<file path="src/rtl/ofdm_sync_pkg.sv">
// Shared OFDM sync definitions: the 64-entry sign coefficient set used by both the
// TX preamble generator and the RX sign correlator, the generator FSM encoding, and sample mapping.
package ofdm_sync_pkg;

    localparam int SYNC_LEN = 64;

    // Element k holds {imag sign, real sign} of sync sample k (1 = negative)
    localparam logic [SYNC_LEN-1:0][1:0] SYNC_COEFF = 128'hD2C6_5A39_E18B_74F0_3C96_A5E1_0F87_2B4D;

`ifdef OFDM_PRE_CP_EN
    typedef enum logic [1:0] {ST_IDLE, ST_CP, ST_PRE, ST_DONE} pre_state_e;
`else
    typedef enum logic [1:0] {ST_IDLE, ST_PRE, ST_DONE} pre_state_e;
`endif

    function automatic int sign_to_sample(input logic neg, input int amp);
        return neg ? -amp : amp;
    endfunction

endpackage

</file>
<file path="src/rtl/ofdm_preamble_gen_if.sv">
// Control and sample-stream signals between the preamble generator and its user.
interface ofdm_preamble_gen_if #(parameter int DW = 16);

    logic                 start;
    logic                 abort;
    logic                 out_ready;
    logic                 out_valid;
    logic signed [DW-1:0] out_re;
    logic signed [DW-1:0] out_im;
    logic [1:0]           sync_sign;
    logic                 busy;
    logic                 done;

    modport master (
        input  start, abort, out_ready,
        output out_valid, out_re, out_im, sync_sign, busy, done
    );

    modport slave (
        output start, abort, out_ready,
        input  out_valid, out_re, out_im, sync_sign, busy, done
    );

endinterface

</file>
<file path="src/rtl/preamble_sign_rom.sv">
// Combinational index -> {imag sign, real sign} lookup into the sync coefficient set.
module preamble_sign_rom
    import ofdm_sync_pkg::*;
(
    input  logic [5:0] idx,
    output logic [1:0] sign
);

    assign sign = SYNC_COEFF[idx];

endmodule

</file>
<file path="src/rtl/ofdm_preamble_gen.sv">
// OFDM TX preamble generator: NREP back-to-back copies of the 64-sample sync sequence.
// Optional cyclic prefix (last CP_LEN samples first) when OFDM_PRE_CP_EN is defined.
//
// state   | meaning
// IDLE    | waiting for start, outputs zero
// CP      | emitting cyclic prefix samples (OFDM_PRE_CP_EN only)
// PRE     | emitting sync samples, idx 0..63, rep 0..NREP-1
// DONE    | one-cycle done pulse, then back to IDLE
module ofdm_preamble_gen
    import ofdm_sync_pkg::*;
#(
    parameter int DW     = 16,
    parameter int AMP    = 5793,
    parameter int NREP   = 2,
    parameter int CP_LEN = 16
) (
    input  logic                clk,
    input  logic                rst,
    ofdm_preamble_gen_if.master bus
);

    localparam logic [5:0] IDX_LAST = 6'(SYNC_LEN - 1);
    localparam logic [3:0] REP_LAST = 4'(NREP - 1);
`ifdef OFDM_PRE_CP_EN
    localparam logic [5:0] CP_FIRST = 6'(SYNC_LEN - CP_LEN);
`endif

    pre_state_e state, state_nxt;
    logic [5:0] idx, idx_nxt;
    logic [3:0] rep, rep_nxt;

    logic                 valid_q, busy_q, done_q;
    logic signed [DW-1:0] re_q, im_q;
    logic [1:0]           sign_q;

    logic                 valid_d, done_d;
    logic signed [DW-1:0] re_d, im_d;
    logic [1:0]           sign_d;
    logic [1:0]           rom_sign;
    logic                 accept;

    assign accept = valid_q && bus.out_ready;

    // Looked up on the next index so the registered sample lines up with the new state
    preamble_sign_rom u_rom (
        .idx  (idx_nxt),
        .sign (rom_sign)
    );

    always_ff @(posedge clk or negedge rst) begin
        if (!rst) begin
            state   <= ST_IDLE;
            idx     <= '0;
            rep     <= '0;
            valid_q <= 1'b0;
            busy_q  <= 1'b0;
            done_q  <= 1'b0;
            re_q    <= '0;
            im_q    <= '0;
            sign_q  <= '0;
        end else begin
            state   <= state_nxt;
            idx     <= idx_nxt;
            rep     <= rep_nxt;
            valid_q <= valid_d;
            busy_q  <= valid_d;
            done_q  <= done_d;
            re_q    <= re_d;
            im_q    <= im_d;
            sign_q  <= sign_d;
        end
    end

    always_comb begin
        state_nxt = state;
        idx_nxt   = idx;
        rep_nxt   = rep;
        if (state != ST_IDLE && bus.abort) begin
            state_nxt = ST_IDLE;
            idx_nxt   = '0;
            rep_nxt   = '0;
        end else begin
            unique case (state)
                ST_IDLE: begin
                    if (bus.start && !bus.abort) begin
`ifdef OFDM_PRE_CP_EN
                        state_nxt = ST_CP;
                        idx_nxt   = CP_FIRST;
`else
                        state_nxt = ST_PRE;
                        idx_nxt   = '0;
`endif
                        rep_nxt   = '0;
                    end
                end
`ifdef OFDM_PRE_CP_EN
                ST_CP: begin
                    if (accept) begin
                        if (idx == IDX_LAST) begin
                            state_nxt = ST_PRE;
                            idx_nxt   = '0;
                            rep_nxt   = '0;
                        end else begin
                            idx_nxt = idx + 6'd1;
                        end
                    end
                end
`endif
                ST_PRE: begin
                    if (accept) begin
                        idx_nxt = idx + 6'd1;
                        if (idx == IDX_LAST) begin
                            if (rep == REP_LAST) begin
                                state_nxt = ST_DONE;
                                rep_nxt   = '0;
                            end else begin
                                rep_nxt = rep + 4'd1;
                            end
                        end
                    end
                end
                ST_DONE: state_nxt = ST_IDLE;
                default: begin
                    state_nxt = ST_IDLE;
                    idx_nxt   = '0;
                    rep_nxt   = '0;
                end
            endcase
        end
    end

    always_comb begin
        valid_d = 1'b0;
        done_d  = (state_nxt == ST_DONE);
        re_d    = '0;
        im_d    = '0;
        sign_d  = '0;
`ifdef OFDM_PRE_CP_EN
        if (state_nxt == ST_PRE || state_nxt == ST_CP) begin
`else
        if (state_nxt == ST_PRE) begin
`endif
            valid_d = 1'b1;
            sign_d  = rom_sign;
            re_d    = DW'(sign_to_sample(rom_sign[0], AMP));
            im_d    = DW'(sign_to_sample(rom_sign[1], AMP));
        end
    end

    assign bus.out_valid = valid_q;
    assign bus.busy      = busy_q;
    assign bus.done      = done_q;
    assign bus.out_re    = re_q;
    assign bus.out_im    = im_q;
    assign bus.sync_sign = sign_q;

endmodule

</file>
<file path="src/flat_wrapper.sv">
// flat-port wrapper written by rule: the top's interface ports become plain ports
module ofdm_preamble_gen_flat import ofdm_sync_pkg::*;
#(
    parameter int DW     = 16,
    parameter int AMP    = 5793,
    parameter int NREP   = 2,
    parameter int CP_LEN = 16
)
  (clk, rst, bus_start, bus_abort, bus_out_ready, bus_out_valid, bus_out_re, bus_out_im, bus_sync_sign, bus_busy, bus_done);
  ofdm_preamble_gen_if #(.DW(DW)) bus_i ();
  input  logic clk;
  input  logic rst;
  input wire logic [$bits(bus_i.start)-1:0] bus_start;
  input wire logic [$bits(bus_i.abort)-1:0] bus_abort;
  input wire logic [$bits(bus_i.out_ready)-1:0] bus_out_ready;
  output wire logic [$bits(bus_i.out_valid)-1:0] bus_out_valid;
  output wire logic [$bits(bus_i.out_re)-1:0] bus_out_re;
  output wire logic [$bits(bus_i.out_im)-1:0] bus_out_im;
  output wire logic [$bits(bus_i.sync_sign)-1:0] bus_sync_sign;
  output wire logic [$bits(bus_i.busy)-1:0] bus_busy;
  output wire logic [$bits(bus_i.done)-1:0] bus_done;
  assign bus_i.start = bus_start;
  assign bus_i.abort = bus_abort;
  assign bus_i.out_ready = bus_out_ready;
  assign bus_out_valid = bus_i.out_valid;
  assign bus_out_re = bus_i.out_re;
  assign bus_out_im = bus_i.out_im;
  assign bus_sync_sign = bus_i.sync_sign;
  assign bus_busy = bus_i.busy;
  assign bus_done = bus_i.done;
  ofdm_preamble_gen #(.DW(DW), .AMP(AMP), .NREP(NREP), .CP_LEN(CP_LEN)) u_core (.clk(clk), .rst(rst), .bus(bus_i));
endmodule
</file>
<file path="config.mk">
export PLATFORM = asap7
export DESIGN_NAME = ofdm_preamble_gen_flat
export DESIGN_NICKNAME = d
export VERILOG_FILES = /design/src/rtl/ofdm_sync_pkg.sv /design/src/rtl/ofdm_preamble_gen_if.sv /design/src/rtl/preamble_sign_rom.sv /design/src/rtl/ofdm_preamble_gen.sv /design/src/flat_wrapper.sv
export SDC_FILE = /design/constraint.sdc
export NUM_CORES = 1
export LEC_CHECK = 0
export BUFFER_PORTS_ARGS = -buffer_cell BUFx2_ASAP7_75t_R
export CAP_MARGIN = 15
export CORE_AREA = 1 1 7.4 7.6
export CORNER = TC
export DETAILED_ROUTE_END_ITERATION = 10
export DIE_AREA = 0 0 8.4 8.6
export PLACE_DENSITY = 0.89
export SYNTH_ARGS = -nofsm -noshare
export SYNTH_HDL_FRONTEND = slang
export SYNTH_SLANG_ARGS = --single-unit
</file>
<file path="constraint.sdc">
# times in ps, capacitances in fF
create_clock -name clk -period 485 [get_ports clk]
set_input_delay 24.25 -clock clk [delete_from_list [all_inputs] [get_ports clk]]
set_output_delay 24.25 -clock clk [all_outputs]
set_load 2 [all_outputs]
</file>
<file path="asap7_excerpts/config.mk">
# Excerpt of asap7/config.mk
# The design's config.mk overrides what is set with ?=.
export DONT_USE_CELLS          = *x1p*_ASAP7* *xp*_ASAP7*
export DONT_USE_CELLS          += SDF* ICG*
export IO_PLACER_H             ?= M4
export IO_PLACER_V             ?= M5
export PLACE_DENSITY ?= 0.60
export MIN_ROUTING_LAYER       ?= M2
export MIN_CLK_ROUTING_LAYER   ?= M4
export MAX_ROUTING_LAYER       ?= M7
</file>
<file path="asap7_excerpts/tech.lef">
# Excerpt of asap7/lef/asap7_tech_1x_201209.lef
LAYER M2
  TYPE ROUTING ;
  DIRECTION HORIZONTAL ;
  WIDTH 0.018 ;
  PITCH 0.045 0.036 ;
END M2
LAYER M3
  TYPE ROUTING ;
  DIRECTION VERTICAL ;
  PITCH 0.036 ;
  WIDTH 0.018 ;
END M3
LAYER M4
  TYPE ROUTING ;
  DIRECTION HORIZONTAL ;
  PITCH 0.048 ;
  WIDTH 0.024 ;
END M4
LAYER M5
  TYPE ROUTING ;
  DIRECTION VERTICAL ;
  PITCH 0.048 ;
  WIDTH 0.024 ;
END M5
LAYER M6
  TYPE ROUTING ;
  DIRECTION HORIZONTAL ;
  PITCH 0.064 ;
  WIDTH 0.032 ;
END M6
LAYER M7
  TYPE ROUTING ;
  DIRECTION VERTICAL ;
  PITCH 0.064 ;
  WIDTH 0.032 ;
  TYPE ROUTING ;
  DIRECTION VERTICAL ;
END M7
# Excerpt of asap7/lef/asap7sc7p5t_28_R_1x_220121a.lef
SITE asap7sc7p5t
  CLASS CORE ;
  SIZE 0.054 BY 0.270 ;
END asap7sc7p5t
</file>
<file path="asap7_excerpts/setRC.tcl">
# Excerpt of asap7/setRC.tcl
# kohm/um and fF/um, for estimates until the routed wires are extracted.
set_layer_rc -layer M2 -resistance 4.62311E-02 -capacitance 1.84542E-01
set_layer_rc -layer M3 -resistance 3.63251E-02 -capacitance 1.53955E-01
set_layer_rc -layer M4 -resistance 2.03083E-02 -capacitance 1.89434E-01
set_layer_rc -layer M5 -resistance 1.93005E-02 -capacitance 1.71593E-01
set_layer_rc -layer M6 -resistance 1.18619E-02 -capacitance 1.76146E-01
set_layer_rc -layer M7 -resistance 1.25311E-02 -capacitance 1.47030E-01
set_wire_rc -signal -resistance 3.23151E-02 -capacitance 1.73323E-01
set_wire_rc -clock -resistance 5.13971E-02 -capacitance 1.44549E-01
</file>
<file path="asap7_excerpts/cells.lib">
/* An excerpt, not the whole library; the values are those that the flow read. Cells: for some kinds
   of gate, the type with the most total area after synthesis. Some cells of the worst setup path
   after synthesis are included. Some of that path's arcs have their delay table, with only the
   index points near the path's slews and loads. Of an arc's conditions, only those that set its
   delay on the path are kept. Further tables are examples, with their first few index points only.
   Units and nominal conditions, the same in each file, are given once. Everything else is left out.
   */
/* asap7/lib/NLDM/asap7sc7p5t_AO_RVT_TT_nldm_211120.lib.gz */
library (asap7sc7p5t_AO_RVT_TT_nldm_211120) {
  delay_model : table_lookup;
  capacitive_load_unit (1,ff);
  leakage_power_unit : "1pW";
  time_unit : "1ps";
  voltage_unit : "1V";
  nom_temperature : 25;
  nom_voltage : 0.7;
  operating_conditions (PVT_0P7V_25C) {
    process : 1;
    temperature : 25;
    voltage : 0.7;
  }
  lu_table_template (delay_template_7x7_x1) {
    variable_1 : input_net_transition;
    variable_2 : total_output_net_capacitance;
  }
  cell (AO221x1_ASAP7_75t_R) {
    area : 0.1458;
    pin (Y) {
      direction : output;
      function : "(A1 * A2) + (B1 * B2) + (C)";
      max_capacitance : 46.08;
      timing () {
        related_pin : "C";
        timing_sense : positive_unate;
        timing_type : combinational;
        when : "(A1 * !A2 * B1 * !B2)";
        cell_fall (delay_template_7x7_x1) {
          index_1 ("10, 20");
          index_2 ("0.72, 1.44");
          values ( \
            "30.5744, 34.1732", \
            "33.0316, 36.6469" \
          );
        }
      }
    }
    pin (A1) {
      direction : input;
      capacitance : 0.47191;
      rise_capacitance : 0.464921;
      fall_capacitance : 0.47191;
    }
    pin (A2) {
      direction : input;
      capacitance : 0.437606;
      rise_capacitance : 0.435392;
      fall_capacitance : 0.437606;
    }
    pin (B1) {
      direction : input;
      capacitance : 0.517836;
      rise_capacitance : 0.517645;
      fall_capacitance : 0.517836;
    }
    pin (B2) {
      direction : input;
      capacitance : 0.484954;
      rise_capacitance : 0.484954;
      fall_capacitance : 0.479405;
    }
    pin (C) {
      direction : input;
      capacitance : 0.481658;
      rise_capacitance : 0.475252;
      fall_capacitance : 0.481658;
    }
  }
  cell (AOI21x1_ASAP7_75t_R) {
    area : 0.11664;
    leakage_power () {
      value : 126.959;
    }
    pin (Y) {
      direction : output;
      function : "(!A1 * !B) + (!A2 * !B)";
      max_capacitance : 23.04;
    }
    pin (A1) {
      direction : input;
      capacitance : 1.11252;
      rise_capacitance : 1.09883;
      fall_capacitance : 1.11252;
    }
    pin (A2) {
      direction : input;
      capacitance : 0.963289;
      rise_capacitance : 0.963289;
      fall_capacitance : 0.962465;
    }
    pin (B) {
      direction : input;
      capacitance : 1.13437;
      rise_capacitance : 1.13437;
      fall_capacitance : 1.1324;
    }
  }
}
/* asap7/lib/NLDM/asap7sc7p5t_INVBUF_RVT_TT_nldm_220122.lib.gz */
library (asap7sc7p5t_INVBUF_RVT_TT_nldm_211120) {
  power_lut_template (power_template_7x7_x1) {
    variable_1 : input_transition_time;
    variable_2 : total_output_net_capacitance;
  }
  cell (BUFx2_ASAP7_75t_R) {
    area : 0.0729;
    leakage_power () {
      value : 136.426;
    }
    pin (Y) {
      direction : output;
      function : "A";
      max_capacitance : 92.16;
      internal_power () {
        related_pin : "A";
        rise_power (power_template_7x7_x1) {
          index_1 ("5, 10, 20");
          index_2 ("1.44, 2.88, 5.76");
          values ( \
            "0.173793, 0.182104, 0.189609", \
            "0.170148, 0.177769, 0.186268", \
            "0.162561, 0.167426, 0.172883" \
          );
        }
      }
    }
    pin (A) {
      direction : input;
      capacitance : 0.534279;
      rise_capacitance : 0.534279;
      fall_capacitance : 0.53423;
    }
  }
}
/* asap7/lib/NLDM/asap7sc7p5t_OA_RVT_TT_nldm_211120.lib.gz */
library (asap7sc7p5t_OA_RVT_TT_nldm_211120) {
  lu_table_template (delay_template_7x7_x1) {
    variable_1 : input_net_transition;
    variable_2 : total_output_net_capacitance;
  }
  cell (OAI21x1_ASAP7_75t_R) {
    area : 0.11664;
    pin (Y) {
      direction : output;
      function : "(!A1 * !A2) + (!B)";
      max_capacitance : 46.08;
      timing () {
        related_pin : "A2";
        timing_sense : negative_unate;
        timing_type : combinational;
        cell_rise (delay_template_7x7_x1) {
          index_1 ("10, 20");
          index_2 ("2.88, 5.76");
          values ( \
            "20.1832, 31.3675", \
            "22.8561, 34.0502" \
          );
        }
      }
    }
    pin (A1) {
      direction : input;
      capacitance : 1.1124;
      rise_capacitance : 1.1124;
      fall_capacitance : 1.09705;
    }
    pin (A2) {
      direction : input;
      capacitance : 0.952497;
      rise_capacitance : 0.952497;
      fall_capacitance : 0.952422;
    }
    pin (B) {
      direction : input;
      capacitance : 1.25069;
      rise_capacitance : 1.24855;
      fall_capacitance : 1.25069;
    }
  }
}
/* asap7/lib/NLDM/asap7sc7p5t_SEQ_RVT_TT_nldm_220123.lib */
library (asap7sc7p5t_SEQ_RVT_TT_nldm_220123) {
  lu_table_template (delay_template_7x7) {
    variable_1 : input_net_transition;
    variable_2 : total_output_net_capacitance;
  }
  power_lut_template (passive_power_template_7x1) {
    variable_1 : input_transition_time;
  }
  cell (DFFASRHQNx1_ASAP7_75t_R) {
    area : 0.37908;
    leakage_power () {
      value : 288.555;
    }
    pin (QN) {
      direction : output;
      function : "IQN";
      max_capacitance : 46.08;
      timing () {
        related_pin : "CLK";
        timing_sense : non_unate;
        timing_type : rising_edge;
        cell_fall (delay_template_7x7) {
          index_1 ("5, 10");
          index_2 ("2.88, 5.76");
          values ( \
            "67.2161, 80.6453", \
            "68.9454, 82.3745" \
          );
        }
      }
    }
    pin (CLK) {
      direction : input;
      capacitance : 0.462899;
      rise_capacitance : 0.462899;
      fall_capacitance : 0.461096;
      internal_power () {
        when : "(!D * !RESETN * !SETN * !QN)";
        rise_power (passive_power_template_7x1) {
          index_1 ("5, 10");
          values ( \
            "0.267014, 0.264108" \
          );
        }
      }
    }
    pin (D) {
      direction : input;
      capacitance : 0.561679;
      rise_capacitance : 0.561679;
      fall_capacitance : 0.558755;
    }
    pin (RESETN) {
      direction : input;
      capacitance : 0.73979;
      rise_capacitance : 0.73979;
      fall_capacitance : 0.737324;
    }
    pin (SETN) {
      direction : input;
      capacitance : 1.07945;
      rise_capacitance : 1.07724;
      fall_capacitance : 1.07945;
    }
    ff (IQN,IQNN) {
      clear : "!SETN";
      clocked_on : "CLK";
      next_state : "!D";
      preset : "!RESETN";
    }
  }
}
/* asap7/lib/NLDM/asap7sc7p5t_SIMPLE_RVT_TT_nldm_211120.lib.gz */
library (asap7sc7p5t_SIMPLE_RVT_TT_nldm_211120) {
  lu_table_template (delay_template_7x7_x1) {
    variable_1 : input_net_transition;
    variable_2 : total_output_net_capacitance;
  }
  cell (NOR2x1_ASAP7_75t_R) {
    area : 0.08748;
    leakage_power () {
      value : 82.0628;
    }
    pin (Y) {
      direction : output;
      function : "(!A * !B)";
      max_capacitance : 46.08;
    }
    pin (A) {
      direction : input;
      capacitance : 1.00136;
      rise_capacitance : 0.963743;
      fall_capacitance : 1.00136;
    }
    pin (B) {
      direction : input;
      capacitance : 1.01718;
      rise_capacitance : 1.01718;
      fall_capacitance : 1.01471;
    }
  }
  cell (OR4x1_ASAP7_75t_R) {
    area : 0.10206;
    pin (Y) {
      direction : output;
      function : "(A) + (B) + (C) + (D)";
      max_capacitance : 46.08;
      timing () {
        related_pin : "D";
        timing_sense : positive_unate;
        timing_type : combinational;
        cell_fall (delay_template_7x7_x1) {
          index_1 ("10, 20, 40, 80");
          index_2 ("0.72, 1.44, 2.88");
          values ( \
            "37.6846, 41.7428, 48.3407", \
            "39.549, 43.6281, 50.2253", \
            "42.9612, 47.0284, 53.5922", \
            "47.8582, 52.0525, 58.8766" \
          );
        }
      }
    }
    pin (A) {
      direction : input;
      capacitance : 0.596175;
      rise_capacitance : 0.596175;
      fall_capacitance : 0.592498;
    }
    pin (B) {
      direction : input;
      capacitance : 0.551855;
      rise_capacitance : 0.541074;
      fall_capacitance : 0.551855;
    }
    pin (C) {
      direction : input;
      capacitance : 0.547777;
      rise_capacitance : 0.537029;
      fall_capacitance : 0.547777;
    }
    pin (D) {
      direction : input;
      capacitance : 0.567232;
      rise_capacitance : 0.554792;
      fall_capacitance : 0.567232;
    }
  }
}
</file>
# Word level (Yosys, flattened, before mapping)
# Memories as Yosys holds them, arrays and structs flattened.
# Cells that the tools add are included.
# word_totals
word_cells	52
regBits	48
out_inout_bits	37
mem_count	1
mem_bits_ro	128
# classes
n_mux	23
eq_ne	10
n_reduce_logical	7
magnitude_cmp	1
n_addsub	2
# mem_list
memory	depth	word_bits	rd	rd_clocked_by_memory_dff	wr	line	text
(no name shown)	64	2	1	0	0	preamble_sign_rom.sv:9	assign sign = SYNC_COEFF[idx];
# ops
op	count
$mux W16	4
$mux W4	5
$mux W6	3
$pmux W6 S3	1
$mux W2	7
$pmux W4 S3	1
$ne A3 B1 Y1 const B	3
$lt A6 B7 Y1 const B	1
$add A6 B1 Y6 const B	1
$eq A6 B6 Y1 const B	1
$add A4 B1 Y4 const B	1
$eq A2 B1 Y1 const B	2
$eq A2 B2 Y1 const B	2
$eq A4 B1 Y1 const B	1
$pmux W2 S2	1
$reduce_and A4 Y1	1
$logic_and A1 B1 Y1	3
$logic_not A2 Y1	1
$ne A2 B1 Y1 const B	1
$reduce_bool A2 Y1	1
$logic_not A1 Y1	1
$mux W1	1

# Depth between registers and ports, before layout
# logic_depth
ltp_word	9
ltp_mapped	11
depth_no_buf	9

# Hierarchy
# Synthesis repeated with hierarchy kept, for this count alone.
# hier_totals
cells_unflattened	178
hier_area_um2	20.106
# by_module_without_submodules
module	cells_per_inst	seq_area_each_um2	area_per_inst_um2	n_inst
ofdm_preamble_gen	129	6.065	15.396	1
preamble_sign_rom	49	0.000	4.709	1

# Worst setup path after synthesis
# No wires, ideal clock.
# synth_path
path_type	register to register
from	register u_core.idx[2]
to	register u_core.sign_q[0], in the netlist u_core.bus.sync_sign[0]
synth_period_minus_slack_ps	383.8
arrival_ps	362.3
required_ps	463.6
path_stages_with_launch	10
setup_slack_ps	101.2
n_path_buf	0
cell_sequence	DFFASRHQNx1 -> OR4x1 -> OR4x1 -> AO22x2 -> OAI21x1 -> INVx4 -> AO221x1 -> AO221x1 -> OA211x2 -> NOR2x1
# synth_between
elab_chain_len	7
# synth_lines
element	line	text
from (decl)	ofdm_preamble_gen.sv:29	logic [5:0] idx, idx_nxt;
from (signal assigned)	ofdm_preamble_gen.sv:63	idx <= idx_nxt;
$add A6 B1 Y6	ofdm_preamble_gen.sv:111	idx_nxt = idx + 6'd1;
$mux W6	ofdm_preamble_gen.sv:110	if (accept) begin
$pmux W6 S3	ofdm_preamble_gen.sv:83	unique case (state)
$mux W6	ofdm_preamble_gen.sv:78	if (state != ST_IDLE && bus.abort) begin
named net u_core.idx_nxt[3]	ofdm_preamble_gen.sv:29	
$mem_v2 Z64 W2	-	
$mux W2 (implied by the code)	preamble_sign_rom.sv:9	
$mux W2	ofdm_preamble_gen.sv:141	if (state_nxt == ST_PRE) begin
to (signal assigned)	ofdm_preamble_gen.sv:70	sign_q <= sign_d;
to (decl)	ofdm_preamble_gen.sv:34	logic [1:0] sign_q;
# The timed path passes the listed nets, and every way through them passes these cells. The select of a mux whose other input is x is not followed.
# A chain may end at the register's enable or synchronous reset.

# Use of the excerpt's cells after synthesis
# synth_cells_by_type
cell	count	area_um2
DFFASRHQNx1	16	6.065
BUFx2	33	2.406
AOI21x1	8	0.933
AO221x1	6	0.875
NOR2x1	10	0.875
OR4x1	5	0.510
OAI21x1	2	0.233
types not in the excerpt (30)	96	9.229
total	176	21.126

# Slew, load and delay along the worst setup path after synthesis
# No wires, ideal clock.
# synth_path_start
path_type	register to register
launch_clock_arrival_ps	0.0
# synth_path_arcs
cell	pins	edges	input_slew_ps	fanout	load_fF	cell_delay_ps
DFFASRHQNx1	CLK to QN	rise to fall	0.0	6	4.76	74.2
OR4x1	B to Y	fall to fall	50.1	4	2.63	53.6
OR4x1	D to Y	fall to fall	27.6	2	1.53	45.3
AO22x2	B1 to Y	fall to fall	19.8	4	3.03	34.3
OAI21x1	A2 to Y	fall to rise	16.9	6	5.57	32.5
INVx4	A to Y	rise to fall	55.0	5	2.57	13.6
AO221x1	C to Y	fall to fall	15.5	1	0.52	30.9
AO221x1	B1 to Y	fall to fall	10.9	1	0.40	26.8
OA211x2	C to Y	fall to fall	10.1	2	2.00	40.3
NOR2x1	B to Y	fall to rise	17.5	1	0.56	10.9
# synth_capture
arrival_ps	362.3
required_ps	463.6
setup_slack_ps	101.2

==> qor.csv <==
metric,value,unit
# clock sinks,16,
clock skew,3.61,ps
post-synthesis simple-gate area fraction,23.9,%
CP cell instances,"INVx1, AO31x2, AO221x1, INVx2, AND2x2, AO221x1, AO32x1, OR2x2, AOI21x1",
crit path launch type,flip-flop,
CTS tree,built,
CTS resizes,0,
ys async rst share,100,%
maximum root-to-sink buffer count,2,
Crit. Startpoint,u_core.bus.out_re[0],
Power Density,3470,nW/µm²
1st-iter DRT viols,29,
# H-tree levels,1,
post-placement cell area,23.5,µm²
fmax,2380,MHz
IO Port Bufs,41,
DIE HEIGHT,8.60,µm
gr usage total,6.90,%
final hold vios,0,
status,"finished, final reports clean",
worst skew pair latency,43,ps
largest family of logic cells by synthesized area,compound AO/OA/AOI/OAI gates,
maximum vdd drop,0.000740,V
class of the tightest hold or removal check,input pin to asynchronous set/reset pin,
"Slowest-stage cell, CP",DFFASRHQNx1,
wl on M2,146,µm
Max Cap Viol,0,
M3 WL,176,µm
largest net degree at the start of global routing,12,
Initial Util,51.2,%
DRT Wirelength,386,µm
Syn-to-layout area delta,13.3,%
Mean Syn Cell Area,0.120,µm²
vias in the first global route,1411,
clock buffer count from CTS,3,
die width,8.40,µm
drt pass-1 iters,4,
"antenna viol nets, final",0,
RD Place Congestion,0.484,
register-to-register setup slack,65,ps
final setup violation count,0,
Worst path max stage delay,90,ps
Final Instance Area,23.9,µm²
setup repair bufs after CTS,0,
worst hold slack,4.71,ps
wire per inst,1.54,µm
fill cell total of the finished layout,223,
fraction of layout cells with a size suffix above 1,41.1,%
die area,72.2,µm²
Routed M4 length,54,µm
post-synthesis compound-gate area fraction,25.2,%
placed cells,244,
crit path capture,u_core.bus.out_im[12],
Crit Path Max Fanout,10,
Leakage,18.8,nW
worst reg2reg path depth,9,
FF-to-FF End,u_core.bus.out_im[12],
HPWL Detailed,314,µm
period utilisation layout,86.6,%
Synth area leaders,"DFFASRHQNx1, BUFx2, AOI21x1",
max_slew headroom,71.4,%
Netlist cell types,37,
adder-cell share of the synthesized area,0,%
#FFs+latches synth,16,
Post-route DRC,0,
Tmin final,420,ps
arrival time at the worst endpoint,445,ps
Reg-to-Reg Start,u_core.bus.out_re[0],
ant diodes,0,
clock slew seen by the registers of the worst setup and hold paths,28,ps
final core occ,58.0,%
critical path class,flip-flop to flip-flop,
largest area contributor in the netlist,DFFASRHQNx1,
crit end category,flip-flop,
"most used cell, CP",AO221x1,
post-synthesis cell count,176,
Final TNS setup,0,ps
vias,1578,
Syn Std Cell Area,21.1,µm²
sequential area share after synthesis,28.7,%
Synth top cells by count,"BUFx2, DFFASRHQNx1, INVx1",
first-pass GRT wire length,647,µm
Most used DFF post-synth,DFFASRHQNx1,
total gr overflow,0,
synth warn,1,
clk root buf,BUFx2,
nets@finish,209,
Top Ports,42,
# rows,24,
RSZ-0062 raised after global routing,no,
core footprint,41.3,µm²
post-synth top area share,28.7,%
WP data required,510,ps
"count leader, synth",BUFx2,
Worst-Margin Slew,91.6,ps
Vias per Instance,6.31,
Pins Over Slew Limit,0,
final non-filler cell total,250,
XOR/XNOR Fraction of Synth Area,4.55,%
layout by cell type (no fill, tap or decap), types with 4 or more instances in the layout:
| cell type | netlist | layout |
|---|---|---|
| XNOR2x2 | 5 | 5 |
| NOR2x1 | 10 | 10 |
| OR4x1 | 5 | 5 |
| AOI21x1 | 8 | 8 |
| DFFASRHQNx1 | 16 | 16 |
| AND3x1 | 9 | 9 |
| AO21x1 | 9 | 9 |
| AO221x1 | 6 | 6 |
| OR3x1 | 6 | 6 |
| AND2x2 | 6 | 6 |
| OA211x2 | 6 | 6 |
| INVx1 | 16 | 16 |
| NAND2x1 | 9 | 9 |
| BUFx2 | 33 | 47 |
| OA21x2 | 4 | 4 |
| TIEHIx1 | 1 | 16 |
metrics by stage:
| step | power [W] | setup slack, ps |
|---|---|---|
| floorplan | 0.0000601 | 101 |
| global placement | 0.0000649 | 75.4 |
| detailed placement | 0.0000653 | 67.2 |
| CTS | 0.0000833 | 66.5 |
| global route | 0.0000862 | 48.5 |
| finish | 0.0000831 | 65.1 |
worst min path at each step:
stage | slack, ps | endpoint | start
2_1_floorplan | 3 | u_core.bus.done | rst
3_3_place_gp | 35 | u_core.rep[1] | rst
3_5_place_dp | 35 | u_core.rep[3] | rst
4_1_cts | 5 | u_core.bus.sync_sign[0] | rst
5_1_grt | 5 | u_core.bus.sync_sign[0] | rst
6_report | 5 | u_core.bus.sync_sign[0] | rst
repair_timing:
item                                   in CTS  in global routing
hold buffers                                3                  0
endpoints found under the hold margin      16                  0
setup endpoints to repair                   0                  0
worst max-delay path: cells and delay by family, from the launching register on:
| family | cells | cell delay (ps) |
|---|---|---|
| buf+inv | 2 | 81 |
| compound gates | 5 | 173 |
| simple gates | 2 | 55 |
| flops | 1 | 90 |
flip-flops by register name, summed over array words and instances (netlist names):
name                  cells
u_core.bus.done           1
u_core.rep                4
u_core.bus.out_im         2
u_core.bus.sync_sign      1
u_core.bus.out_re         2
u_core.idx                6
final cells by class:
| type | count | area, µm² | share of cell area (%) |
|---|---|---|---|
| inverter | 19 | 0.919 | 3.84 |
| clock buffer | 3 | 0.219 | 0.914 |
| multi-input combinational | 103 | 11.3 | 47.4 |
| tie | 16 | 0.700 | 2.92 |
| tap | 48 | 1.40 | 5.85 |
| sequential | 16 | 6.07 | 25.3 |
| timing repair buffer | 45 | 3.30 | 13.8 |
cell families after synthesis:
logic type                count (synthesis)
buffers and inverters                    56
AOI/OAI and AO/OA                        43
and+or+nand+nor                          54
other                                     1
xor gates and xnor gates                  6
DFF                                      16
report_power, final:
group / switching (W) / total (W) / leakage [nW] / internal [W]
clock: 0.0000117 / 0.0000182 / 0.205 / 0.00000645
sequential: 0.00000157 / 0.0000267 / 2.35 / 0.0000251
combinational: 0.0000212 / 0.0000382 / 16.2 / 0.0000170
metal layers:
metal  vias up  part of all wire, %  track usage (%)
M1         614                    -                -
M2         835                   38             15.7
M3         115                   46             13.3
M4          14                   14             2.66
M5           0                  2.1             1.99
M6           0                    0                0
M7           -                    0                0
No activity file was read; power rests on OpenSTA's default activity.
